<file path="config.mk">
export PLATFORM = asap7
export DESIGN_NAME = serial_subtractor
export DESIGN_NICKNAME = d
export VERILOG_FILES = /design/src/rtl/serial_subtractor.sv
export SDC_FILE = /design/constraint.sdc
export NUM_CORES = 1
export LEC_CHECK = 0
export BUFFER_PORTS_ARGS = -buffer_cell BUFx2_ASAP7_75t_R
export CORE_MARGIN = 1.2
export CORE_UTILIZATION = 51
export CORNER = WC
export DETAILED_ROUTE_END_ITERATION = 16
export PLACE_DENSITY = 0.79
export RECOVER_POWER = 50
export SLEW_MARGIN = 20
export SYNTH_ARGS = -nofsm -noshare
export SYNTH_HDL_FRONTEND = slang
export SYNTH_SLANG_ARGS = --single-unit
</file>
<file path="constraint.sdc">
# times in ps, capacitances in fF
create_clock -name clk -period 380 [get_ports clk]
set_input_delay 19 -clock clk [delete_from_list [all_inputs] [get_ports clk]]
set_output_delay 19 -clock clk [all_outputs]
set_load 1 [all_outputs]
</file>
<file path="src/rtl/serial_subtractor.sv">
// Bit-serial subtractor: A - B - bin, one bit per clock LSB first, through a
// single full-subtractor cell and a borrow flop, with valid/ready on both sides.
module serial_subtractor #(
   parameter int WIDTH = 8
) (
   input  logic             clk,
   input  logic             rst_n,
   input  logic             in_valid,
   output logic             in_ready,
   input  logic [WIDTH-1:0] a,
   input  logic [WIDTH-1:0] b,
   input  logic             bin,
   output logic             out_valid,
   input  logic             out_ready,
   output logic [WIDTH-1:0] diff,
   output logic             bout,
   output logic             ovf,
   output logic             busy
);

   localparam int CW = $clog2(WIDTH);

   typedef enum logic [1:0] {IDLE, SHIFT, DONE} state_t;

   state_t           state, state_nxt;
   logic [WIDTH-1:0] a_sh, b_sh, res;
   logic [CW-1:0]    cnt;
   logic             br;
   logic             a_msb, b_msb;

   // full-subtractor cell on the current LSBs
   logic             a0, b0, d, br_nxt, last, accept;
   logic [WIDTH-1:0] res_nxt;

   assign a0      = a_sh[0];
   assign b0      = b_sh[0];
   assign d       = a0 ^ b0 ^ br;
   assign br_nxt  = (~a0 & b0) | (~(a0 ^ b0) & br);
   assign res_nxt = {d, res[WIDTH-1:1]};
   assign last    = (cnt == CW'(WIDTH - 1));
   assign accept  = (state == IDLE) && in_valid;

   assign in_ready  = (state == IDLE);
   assign out_valid = (state == DONE);
   assign busy      = (state != IDLE);

   always_ff @(posedge clk or negedge rst_n) begin
      if (!rst_n) state <= IDLE;
      else        state <= state_nxt;
   end

   always_comb begin
      state_nxt = state;
      case (state)
         IDLE:    if (in_valid)  state_nxt = SHIFT;
         SHIFT:   if (last)      state_nxt = DONE;
         DONE:    if (out_ready) state_nxt = IDLE;
         default:                state_nxt = IDLE;
      endcase
   end

   always_ff @(posedge clk or negedge rst_n) begin
      if (!rst_n) begin
         a_sh  <= '0;
         b_sh  <= '0;
         res   <= '0;
         cnt   <= '0;
         br    <= 1'b0;
         a_msb <= 1'b0;
         b_msb <= 1'b0;
         diff  <= '0;
         bout  <= 1'b0;
         ovf   <= 1'b0;
      end else if (accept) begin
         a_sh  <= a;
         b_sh  <= b;
         br    <= bin;
         a_msb <= a[WIDTH-1];
         b_msb <= b[WIDTH-1];
         cnt   <= '0;
      end else if (state == SHIFT) begin
         res  <= res_nxt;
         br   <= br_nxt;
         a_sh <= a_sh >> 1;
         b_sh <= b_sh >> 1;
         cnt  <= cnt + 1'b1;
         // result registers update only once the full word has been formed
         if (last) begin
            diff <= res_nxt;
            bout <= br_nxt;
            ovf  <= (a_msb != b_msb) && (res_nxt[WIDTH-1] != a_msb);
         end
      end
   end

endmodule
</file>
==> PnR_summary.wiki, run 1 <==
{| class="wikitable"
! Metric !! Value
|-
| TritonCTS clock tree || built
|-
| Synthesis-to-finish area growth || 32.0%
|-
| Class of the worst hold path || in -> reg
|-
| Area inside the core boundary || around 55 sq um
|-
| Achievable Freq || between 2000 and 3000 MHz
|-
| Via count of the first global-routing pass || between 2000 and 2500
|-
| Overflow left after global routing || 0
|-
| Final count of negative-setup-slack endpoints || 1
|-
| Xor/xnor share of the synthesized area || 0
|-
| Shortest period the worst path allows || about 380 ps
|-
| Minimum setup slack after placement || roughly 8.6 ps
|-
| Wire length of the first global-routing pass || a little over 900 microns
|-
| Share of synthesized registers carrying an async set or reset || 1.00
|-
| Avg Synthesized Cell Area || between 0.15 and 0.2 sq um
|-
| Biggest area consumer among synthesized cells || DFFASRHQNx1_ASAP7_75t_R
|-
| Total via count after detailed routing || between 2000 and 2500
|-
| Remaining max-slew budget at the tightest pin || 0.373
|-
| Synthesized-area fraction occupied by and/or/nand/nor cells || 0.173
|-
| Count of different cell masters after synthesis || 23
|-
| Critical path launch point || br
|-
| Number of antenna diodes || 0
|-
| Number of synthesis warnings || 1
|-
| Synthesized-area fraction occupied by ao, oa, aoi and oai cells || 0.207
|-
| Launch point of the worst reg-to-reg path || br
|-
| Largest stage delay, worst path || ~110 ps
|-
| Max stage delay cell, worst path || DFFASRHQNx1_ASAP7_75t_R
|-
| Portion of the clock cycle consumed by the worst path in the final layout || 1.00
|-
| Cell area after technology mapping || just under 30 sq um
|-
| Most common library cells after synthesis || DFFASRHQNx1_ASAP7_75t_R, INVx1_ASAP7_75t_R, AND3x1_ASAP7_75t_R, AO21x1_ASAP7_75t_R, AOI21x1_ASAP7_75t_R
|-
| Clock sinks || 41
|-
| Min-delay src || b[0]
|-
| Final hold vios || 0
|-
| Gp weighted congestion || 0.519
|-
| Placed Instance Area || between 30 and 40 sq um
|-
| M3 Routed Length || between 200 and 300 microns
|-
| Ranking of synthesized cells by area || DFFASRHQNx1_ASAP7_75t_R, AOI21x1_ASAP7_75t_R, AND3x1_ASAP7_75t_R
|-
| Number of pins exceeding their max-slew limit in the final report || 0
|-
| Worst-Skew Late Latency || about 80 ps
|-
| Chip height || about 10 microns
|-
| Number of H-tree levels || 2
|-
| Detailed router's first-iteration violation count || between 50 and 60
|-
| Number of top-level pins || 34
|-
| Pwr/cell area || around 13000 nW/um^2
|-
| Arrival time at the worst endpoint || 432 ps
|-
| Setup repair after global routing missed its margin || true
|-
| Fraction of layout instances using a drive strength above 1 || 0.371
|-
| Average wire per cell in the routed design || 1.41 microns
|-
| Crit path cell chain || INVx2 -> FAx1 -> OR3x1 -> OA211x2 -> AOI21x1
|-
| Clock Root Buffer || BUFx2_ASAP7_75t_R
|-
| Die area || ~100 sq um
|-
| Peak ir drop on the vdd network || 3.00 mV
|-
| Largest family of logic cells by synthesized area || compound AO/OA/AOI/OAI gates
|-
| Clk pin slew, worst setup/hold paths || between 50 and 60 ps
|-
| Average vias per placed instance || about 5.7
|-
| Count of unresolved DRC violations after routing || 0
|-
| Dominant cell by count in the synthesized netlist || DFFASRHQNx1_ASAP7_75t_R
|-
| Total routed wire length on the M2 layer || between 150 and 200 microns
|-
| Critical Path Source Type || register
|-
| Outcome || finished, violations left
|-
| Number of cell rows || 27
|-
| Total global-route track usage || 0.0704
|-
| I/O Buffers || 33
|-
| Worst-case clock skew || just over 8 ps
|-
| Worst slew pin tran || 201 ps
|-
| Worst Path Max Fanout || 2
|-
| Ys flop type || DFFASRHQNx1_ASAP7_75t_R
|-
| Post-detailed-placement half-perimeter wirelength || 373 microns
|-
| Initial core utilization || 0.537
|-
| Leakage || 0.359 uW
|-
| Maximum number of buffers from clock root to sink || 2
|-
| Number of iterations in the first detailed-routing pass || 3
|-
| Worst slack on hold paths || between 5 and 6 ps
|-
| Die width || around 10 microns
|-
| Inserted Clock Buffers || 5
|-
| CP Class || reg -> reg
|-
| FILL cells || between 200 and 300
|-
| Adder and majority gate portion of the synthesized area || 0.00690
|-
| CP Capture Type || register
|-
| Number of nets with antenna violations after detailed routing || 0
|-
| Nets@finish || 343
|-
| Util after Layout || 0.708
|-
| Number of flip-flops and latches in the synthesized netlist || 41
|-
| Post-synth top area share || 0.525
|-
| Total length of routed wires || about 530 microns
|-
| M4 wire len || 58 microns
|-
| Number of maximum-capacitance violations || 0
|-
| Cell area after layout || approximately 39 sq um
|-
| Pin count of the biggest net entering global routing || 28
|-
| Syn Inst Count || a little under 200
|-
| Proportion of synthesized chip area in sequential cells || 0.525
|-
| Failing checks || setup timing
|-
| Smallest setup slack after layout || -0.0328 ps
|-
| Critical path required time || approximately 430 ps
|}
[cells in the final DEF (no fill, tap or decap), types with 3 or more instances in the layout]
cell                     synthesis  final
OR3x1_ASAP7_75t_R                3      3
BUFx3_ASAP7_75t_R                3      5
NAND2x1_ASAP7_75t_R             12     12
OA222x2_ASAP7_75t_R              3      3
DFFASRHQNx1_ASAP7_75t_R         41     41
OA21x2_ASAP7_75t_R               9      9
AND2x2_ASAP7_75t_R               3      3
AO21x1_ASAP7_75t_R              19     19
INVx1_ASAP7_75t_R               25     24
TIEHIx1_ASAP7_75t_R              1     41
AND3x1_ASAP7_75t_R              21     21
AOI21x1_ASAP7_75t_R             19     19
BUFx2_ASAP7_75t_R                4     89
OAI21x1_ASAP7_75t_R              6      6
NOR2x1_ASAP7_75t_R              15     15
[kinds of logic (layout without fill, tap and decap cells)]
family          Yosys count  count (layout)
simple gates             57              57
compound gates           57              57
fa+ha+maj                 1               1
other cells               1              41
flops                    41              41
buf+inv                  37             124
[metal layers]
layer	up-vias	track usage	part of all wire
M1	846	-	-
M4	17	0.0276	0.11
M2	1160	0.148	0.34
M5	0	0.0223	0.032
M7	-	0	0
M6	0	0	0
M3	123	0.145	0.52
[worst paths after layout]
kind	depth (start not counted)	slack [ps]	endpoint
worst min register to register	1	84	ovf
min in group asynchronous	5	30	br
worst max register to register	5	-0.03	ovf
worst max-delay path	5	-0.03	ovf
max in group asynchronous	5	272	state[0]
worst min-delay path	5	5	b_sh[0]
[what timing repair did]
item | in CTS | in global routing
setup buffers | 1 | 2
resized for setup | 0 | 2
pin swaps | 0 | 1
endpoints found under the setup margin | 1 | 2
hold buffers | 42 | 0
endpoints found under the hold margin | 47 | 0
[critical path: cells and delay by family, from the launching register on]
kind / cells / cell delay (ps)
buffers and inverters: 1 / 23
AOI/OAI and AO/OA: 2 / 76
and+or+nand+nor: 1 / 54
adders and majority gates: 1 / 88
DFF: 1 / 110
[flip-flops by register name, summed over array words and instances, names as in the netlist]
name,flops
b_sh,8
bout,1
cnt,3
ovf,1
br,1
a_msb,1
state,2
diff,8
res,7
a_sh,8
b_msb,1
[power breakdown]
part	internal, uW	switching (uW)	total (uW)
logic	128	115	243
registers	172	32.2	205
clock network	20.1	31.7	51.9
total	321	179	500
[per-stage QoR]
step                      cells  power, uW  setup TNS [ps]
after floorplan             234        395           -13.8
after global placement      323        433               0
after detailed placement    323        438               0
after CTS                   373        497               0
after global routing        375        521           -9.16
final                       375        500         -0.0328
[cell type report]
| type | instances | area (sq um) | share of cell area |
|---|---|---|---|
| inverter | 26 | 1.17 | 0.0299 |
| tie | 41 | 1.79 | 0.0459 |
| clock inverter | 1 | 0.0729 | 0.00187 |
| timing repair buffer | 91 | 6.85 | 0.176 |
| tap | 54 | 1.57 | 0.0403 |
| clock buffer | 6 | 0.569 | 0.0146 |
| sequential | 41 | 15.5 | 0.398 |
| multi-input combinational | 115 | 11.5 | 0.294 |
No activity file was read; power rests on OpenSTA's default activity.
==> run 2, diff against run 1 <==
--- a/config.mk
+++ b/config.mk
@@ -10,6 +10,7 @@
 export CORE_UTILIZATION = 51
 export CORNER = WC
 export DETAILED_ROUTE_END_ITERATION = 16
+export MAX_ROUTING_LAYER = M5
 export PLACE_DENSITY = 0.79
 export RECOVER_POWER = 50
 export SLEW_MARGIN = 20
==> PnR_summary.wiki, run 2 (synthesized netlist as in run 1, its figures left out) <==
{| class="wikitable"
! Metric !! Value
|-
| Average wire per cell in the routed design || 1.39 microns (was 1.41 microns)
|-
| Overflow left after global routing || 0 (unchanged)
|-
| Worst-case clock skew || 7.96 ps (was 8.10 ps)
|-
| Most common cell after layout, fill and taps aside || BUFx2_ASAP7_75t_R (unchanged)
|-
| Total chip power || 497 uW (was 500 uW)
|-
| Average vias per placed instance || 5.74 (was 5.72)
|-
| Post-detailed-placement half-perimeter wirelength || 371 microns (was 373 microns)
|-
| Inserted Clock Buffers || 5 (unchanged)
|-
| Leakage || 0.358 uW (was 0.359 uW)
|-
| Top flop regs || a_sh (8), b_sh (8), diff (8) (unchanged)
|-
| Top library cells by usage in the layout, fill and taps aside || BUFx2_ASAP7_75t_R, DFFASRHQNx1_ASAP7_75t_R, TIEHIx1_ASAP7_75t_R (unchanged)
|-
| Setup repair after global routing missed its margin || true (unchanged)
|-
| Worst slew pin tran || 200 ps (was 201 ps)
|-
| Via count of the first global-routing pass || 2022 (was 2116)
|-
| Cell area after layout || 39.0 sq um (about the same)
|-
| Placed Instance Area || 35.1 sq um (unchanged)
|-
| Nets@finish || 342 (was 343)
|-
| Number of nets with antenna violations after detailed routing || 0 (unchanged)
|-
| CP Class || reg -> reg (unchanged)
|-
| Synthesis-to-finish area growth || 31.7% (was 32.0%)
|-
| Fraction of layout instances using a drive strength above 1 || 0.369 (was 0.371)
|-
| Total global-route track usage || 0.0894 (was 0.0704)
|-
| Wire length of the first global-routing pass || 885 microns (was 923 microns)
|-
| Die width || 10.0 microns (unchanged)
|-
| Final hold vios || 0 (unchanged)
|-
| Reg2Reg Setup Slack || 5 ps (was -0.03 ps)
|-
| Outcome || finished clean (was finished, violations left)
|-
| Initial core utilization || 0.537 (unchanged)
|-
| Total length of routed wires || 520 microns (was 530 microns)
|-
| Worst-Skew Late Latency || 80 ps (about the same)
|-
| Worst slack on hold paths || 5.78 ps (was 5.38 ps)
|-
| Number of iterations in the first detailed-routing pass || 2 (was 3)
|-
| Shortest period the worst path allows || 375 ps (was 380 ps)
|-
| Count of unresolved DRC violations after routing || 0 (unchanged)
|-
| Detailed router's first-iteration violation count || 35 (was 57)
|-
| Clk pin slew, worst setup/hold paths || 57 ps (was 58 ps)
|-
| Number of H-tree levels || 2 (unchanged)
|-
| Critical Path Source Type || register (unchanged)
|-
| Chip height || 10.0 microns (unchanged)
|-
| Portion of the clock cycle consumed by the worst path in the final layout || 0.986 (was 1.00)
|-
| Maximum number of buffers from clock root to sink || 2 (unchanged)
|-
| Number of maximum-capacitance violations || 0 (unchanged)
|-
| Number of top-level pins || 34 (unchanged)
|-
| Setup total negative slack || 0 ps (was -0.0328 ps)
|-
| Number of cell rows || 27 (unchanged)
|-
| Die area || 100 sq um (unchanged)
|-
| Number of antenna diodes || 0 (unchanged)
|-
| Pin count of the biggest net entering global routing || 28 (unchanged)
|-
| Pwr/cell area || 12800 nW/um^2 (about the same)
|-
| TritonCTS clock tree || built (unchanged)
|-
| Critical path required time || 432 ps (about the same)
|-
| Area inside the core boundary || 55.1 sq um (unchanged)
|-
| Class of the worst hold path || in -> reg (unchanged)
|-
| Number of pins exceeding their max-slew limit in the final report || 0 (unchanged)
|-
| Arrival time at the worst endpoint || 426 ps (was 432 ps)
|-
| FILL cells || 293 (was 285)
|-
| Total via count after detailed routing || 2145 (was 2146)
|-
| Clock Root Buffer || BUFx2_ASAP7_75t_R (unchanged)
|-
| Gp weighted congestion || 0.571 (was 0.519)
|-
| Achievable Freq || 2670 MHz (was 2630 MHz)
|-
| Remaining max-slew budget at the tightest pin || 0.374 (was 0.373)
|-
| Clock sinks || 41 (unchanged)
|-
| Final count of negative-setup-slack endpoints || 0 (was 1)
|-
| Peak ir drop on the vdd network || 2.80 mV (was 3.00 mV)
|-
| CP Capture Type || register (unchanged)
|-
| I/O Buffers || 33 (unchanged)
|-
| Worst Path Max Fanout || 2 (unchanged)
|}
run 2: final timing paths:
| kind | cells past startpoint | to | start |
|---|---|---|---|
| worst max-delay path | 5 | ovf | b_sh[0] |
| max in group asynchronous | 5 | res[3] | rst_n |
| worst min-delay path | 5 | b_sh[0] | b[0] |
| worst min register to register | 1 | ovf | ovf |
| min in group asynchronous | 5 | br | rst_n |
| worst max register to register | 5 | ovf | b_sh[0] |
run 2: what timing repair did:
item,4_1_cts,5_1_grt
setup buffers,1,1
endpoints found under the setup margin,1,2
endpoints found under the hold margin,47,0
gates resized for setup,0,2
hold buffers,42,0
pin swaps,0,1
run 2: where the power goes:
group	internal [uW]	switching, uW	leakage [uW]
sequential	172	32.5	0.102
combinational	127	113	0.246
clock	20.1	31.2	0.0100
total	320	177	0.358
run 2: routing by layer:
| metal | part of all wire | track usage | up-vias | routed length, microns |
|---|---|---|---|---|
| M6 | 0 | - | 0 | 0 |
| M2 | 0.37 | 0.147 | 1187 | 193 |
| M7 | 0 | - | - | 0 |
| M3 | 0.51 | 0.139 | 95 | 263 |
| M1 | - | - | 844 | - |
| M4 | 0.090 | 0.0280 | 19 | 47 |
| M5 | 0.031 | 0.0223 | 0 | 16 |
run 2: worst max-delay path: stages, from the launching register on:
cell	delay, ps
DFFASRHQNx1_ASAP7_75t_R	105
INVx1_ASAP7_75t_R	28
FAx1_ASAP7_75t_R	85
OR3x1_ASAP7_75t_R	53
OA211x2_ASAP7_75t_R	56
AOI21x1_ASAP7_75t_R	19
run 2: per-stage QoR:
| step | worst slack, ps | utilization | cells |
|---|---|---|---|
| 2_1_floorplan | -13.8 | - | 234 |
| 3_3_place_gp | 23.7 | 0.637 | 323 |
| 3_5_place_dp | 8.83 | 0.637 | 323 |
| 4_1_cts | 0.639 | 0.706 | 373 |
| 5_1_grt | -10.4 | 0.707 | 374 |
| 6_report | 5.44 | 0.707 | 374 |
run 2: area by class of cell:
| class | instances | area [sq um] | area share |
|---|---|---|---|
| clock buffer | 6 | 0.569 | 0.0146 |
| clock inverter | 1 | 0.0729 | 0.00187 |
| inverter | 26 | 1.17 | 0.0299 |
| multi-input combinational | 115 | 11.5 | 0.294 |
| sequential | 41 | 15.5 | 0.399 |
| tap | 54 | 1.57 | 0.0404 |
| tie | 41 | 1.79 | 0.0460 |
| timing repair buffer | 90 | 6.78 | 0.174 |
==> run 3, diff against run 2 <==
--- a/config.mk
+++ b/config.mk
@@ -6,12 +6,13 @@
 export NUM_CORES = 1
 export LEC_CHECK = 0
 export BUFFER_PORTS_ARGS = -buffer_cell BUFx2_ASAP7_75t_R
+export CORE_ASPECT_RATIO = 0.6
 export CORE_MARGIN = 1.2
 export CORE_UTILIZATION = 51
 export CORNER = WC
 export DETAILED_ROUTE_END_ITERATION = 16
 export MAX_ROUTING_LAYER = M5
-export PLACE_DENSITY = 0.79
+export PLACE_DENSITY = 0.77
 export RECOVER_POWER = 50
 export SLEW_MARGIN = 20
 export SYNTH_ARGS = -nofsm -noshare
==> PnR_summary.wiki, run 3 (synthesized netlist as in run 1, its figures left out) <==
{| class="wikitable"
! Metric !! Value
|-
| Chip height || 8.30 microns (was 10.0 microns)
|-
| Inserted Clock Buffers || 5 (unchanged)
|-
| Arrival time at the worst endpoint || 421 ps (was 426 ps)
|-
| Worst slack on hold paths || 8.32 ps (was 5.78 ps)
|-
| Minimum setup slack after placement || 16.5 ps (was 8.83 ps)
|-
| Peak ir drop on the vdd network || 6.35 mV (was 2.80 mV)
|-
| Number of nets with antenna violations after detailed routing || 0 (unchanged)
|-
| Area inside the core boundary || 55.4 sq um (was 55.1 sq um)
|-
| Achievable Freq || 2750 MHz (was 2670 MHz)
|-
| Number of H-tree levels || 2 (unchanged)
|-
| Shortest period the worst path allows || 364 ps (was 375 ps)
|-
| Placed Cells || 310 (was 323)
|-
| Top library cells by usage in the layout, fill and taps aside || BUFx2_ASAP7_75t_R, DFFASRHQNx1_ASAP7_75t_R, TIEHIx1_ASAP7_75t_R (unchanged)
|-
| Number of top-level pins || 34 (unchanged)
|-
| Crit path max-delay family || flip-flops (unchanged)
|-
| Smallest setup slack after layout || 16.3 ps (was 5.44 ps)
|-
| Worst-case clock skew || 6.82 ps (was 7.96 ps)
|-
| Fraction of layout instances using a drive strength above 1 || 0.349 (was 0.369)
|-
| Gp weighted congestion || 0.587 (was 0.571)
|-
| Maximum number of buffers from clock root to sink || 2 (unchanged)
|-
| TritonCTS clock tree || built (unchanged)
|-
| Worst Path Max Fanout || 3 (was 2)
|-
| Critical Path Source Type || register (unchanged)
|-
| Portion of the clock cycle consumed by the worst path in the final layout || 0.957 (was 0.986)
|-
| Class of the worst hold path || in -> reg (unchanged)
|-
| Most common cell after layout, fill and taps aside || BUFx2_ASAP7_75t_R (unchanged)
|-
| Util after Layout || 0.686 (was 0.707)
|-
| Largest stage delay, worst path || 102 ps (was 105 ps)
|-
| Total via count after detailed routing || 2110 (was 2145)
|-
| Average wire per cell in the routed design || 1.47 microns (was 1.39 microns)
|-
| Final count of negative-setup-slack endpoints || 0 (unchanged)
|-
| Outcome || finished clean (unchanged)
|-
| Clock sinks || 41 (unchanged)
|-
| Total buffers and inverters traversed by the critical path || 2 (was 1)
|-
| Average vias per placed instance || 5.96 (was 5.74)
|-
| Top flop regs || a_sh (8), b_sh (8), diff (8) (unchanged)
|-
| Overflow left after global routing || 0 (unchanged)
|-
| Final hold vios || 0 (unchanged)
|-
| Total global-route track usage || 0.0887 (was 0.0894)
|-
| Finished Layout Cells || 354 (was 374)
|-
| Total chip power || 490 uW (was 497 uW)
|-
| CP Class || reg -> reg (unchanged)
|-
| Number of maximum-capacitance violations || 0 (unchanged)
|-
| Crit path cell chain || INVx1 -> FAx1 -> BUFx2 -> NAND2x1 -> OA211x2 -> AOI21x1 (was INVx1 -> FAx1 -> OR3x1 -> OA211x2 -> AOI21x1)
|-
| FILL cells || 322 (was 293)
|-
| I/O Buffers || 33 (unchanged)
|-
| Number of buffers inserted for hold repair after clock tree synthesis || 35 (was 42)
|-
| Number of pins exceeding their max-slew limit in the final report || 0 (unchanged)
|-
| Max stage delay cell, worst path || DFFASRHQNx1_ASAP7_75t_R (unchanged)
|-
| Number of antenna diodes || 0 (unchanged)
|-
| Number of cell rows || 21 (was 27)
|-
| Synthesis-to-finish area growth || 28.5% (was 31.7%)
|-
| Worst-Skew Late Latency || 78 ps (was 80 ps)
|-
| Detailed router's first-iteration violation count || 61 (was 35)
|-
| Die width || 12.2 microns (was 10.0 microns)
|-
| Count of unresolved DRC violations after routing || 0 (unchanged)
|-
| Via count of the first global-routing pass || 2014 (was 2022)
|-
| Remaining max-slew budget at the tightest pin || 0.139 (was 0.374)
|-
| Post-detailed-placement half-perimeter wirelength || 373 microns (was 371 microns)
|-
| Critical path required time || 438 ps (was 432 ps)
|-
| Die area || 102 sq um (was 100 sq um)
|-
| Pin count of the biggest net entering global routing || 42 (was 28)
|-
| Leakage || 0.346 uW (was 0.358 uW)
|-
| Worst slew pin tran || 275 ps (was 200 ps)
|-
| CP Capture Type || register (unchanged)
|-
| Total length of routed wires || 520 microns (unchanged)
|-
| Post-CTS setup buffers || 0 (was 1)
|-
| Clock Root Buffer || BUFx2_ASAP7_75t_R (unchanged)
|-
| Pwr/cell area || 12900 nW/um^2 (was 12800 nW/um^2)
|-
| Setup repair after global routing missed its margin || false (was true)
|-
| Wire length of the first global-routing pass || 909 microns (was 885 microns)
|-
| Number of iterations in the first detailed-routing pass || 3 (was 2)
|-
| Clk pin slew, worst setup/hold paths || 53 ps (was 57 ps)
|-
| Nets@finish || 334 (was 342)
|-
| Initial core utilization || 0.534 (was 0.537)
|}
## run 3: changes by cell type in the layout (fill, tap and decap cells not counted)
cell	previous run	this run
BUFx2_ASAP7_75t_R	88	84
BUFx3_ASAP7_75t_R	5	1
BUFx10_ASAP7_75t_R	1	0
BUFx6f_ASAP7_75t_R	2	3
BUFx8_ASAP7_75t_R	0	1
INVx1_ASAP7_75t_R	24	25
INVx2_ASAP7_75t_R	2	1
INVx3_ASAP7_75t_R	1	0
## run 3: final timing paths
path	startpoint	endpoint	slack (ps)	cells after the start
worst max-delay path	b_sh[0]	ovf	16	6
worst min-delay path	a[0]	a_sh[0]	8	5
worst max register to register	b_sh[0]	ovf	16	6
worst min register to register	a_sh[7]	a_sh[7]	82	1
max in group asynchronous	rst_n	a_sh[7]	231	5
min in group asynchronous	rst_n	res[4]	75	5
## run 3: per-stage QoR
step | area (sq um) | TNS (ps)
2_1_floorplan | 31.3 | -13.8
3_3_place_gp | 34.7 | 0
3_5_place_dp | 34.7 | 0
4_1_cts | 38.0 | 0
5_1_grt | 38.0 | 0
6_report | 38.0 | 0
## run 3: cell type report
| type | count | area (sq um) | share of cell area |
|---|---|---|---|
| inverters | 26 | 1.15 | 0.0303 |
| multi-input cells | 115 | 11.5 | 0.302 |
| flip-flops and latches | 41 | 15.5 | 0.409 |
| repair buffers | 82 | 6.21 | 0.163 |
| well taps | 42 | 1.22 | 0.0322 |
| tie cells | 41 | 1.79 | 0.0472 |
| clock buffers | 7 | 0.612 | 0.0161 |
## run 3: power by group
group	internal, uW	switching [uW]	leakage, uW
Combinational	122	115	0.235
Clock	19.4	29.7	0.00896
Sequential	172	31.0	0.102
Total	314	175	0.346
## run 3: routing by layer
layer	vias to the layer above	GRT usage	wire, microns
M1	828	-	-
M2	1150	0.162	215
M3	110	0.128	242
M4	22	0.0208	39
M5	0	0.0249	23
M6	0	-	0
M7	-	-	0
## run 3: tightest hold or removal path, cell delays in order
cell and delay (ps):
BUFx2_ASAP7_75t_R 23, BUFx2_ASAP7_75t_R 26, INVx1_ASAP7_75t_R 10, OA222x2_ASAP7_75t_R 30, INVx1_ASAP7_75t_R 11
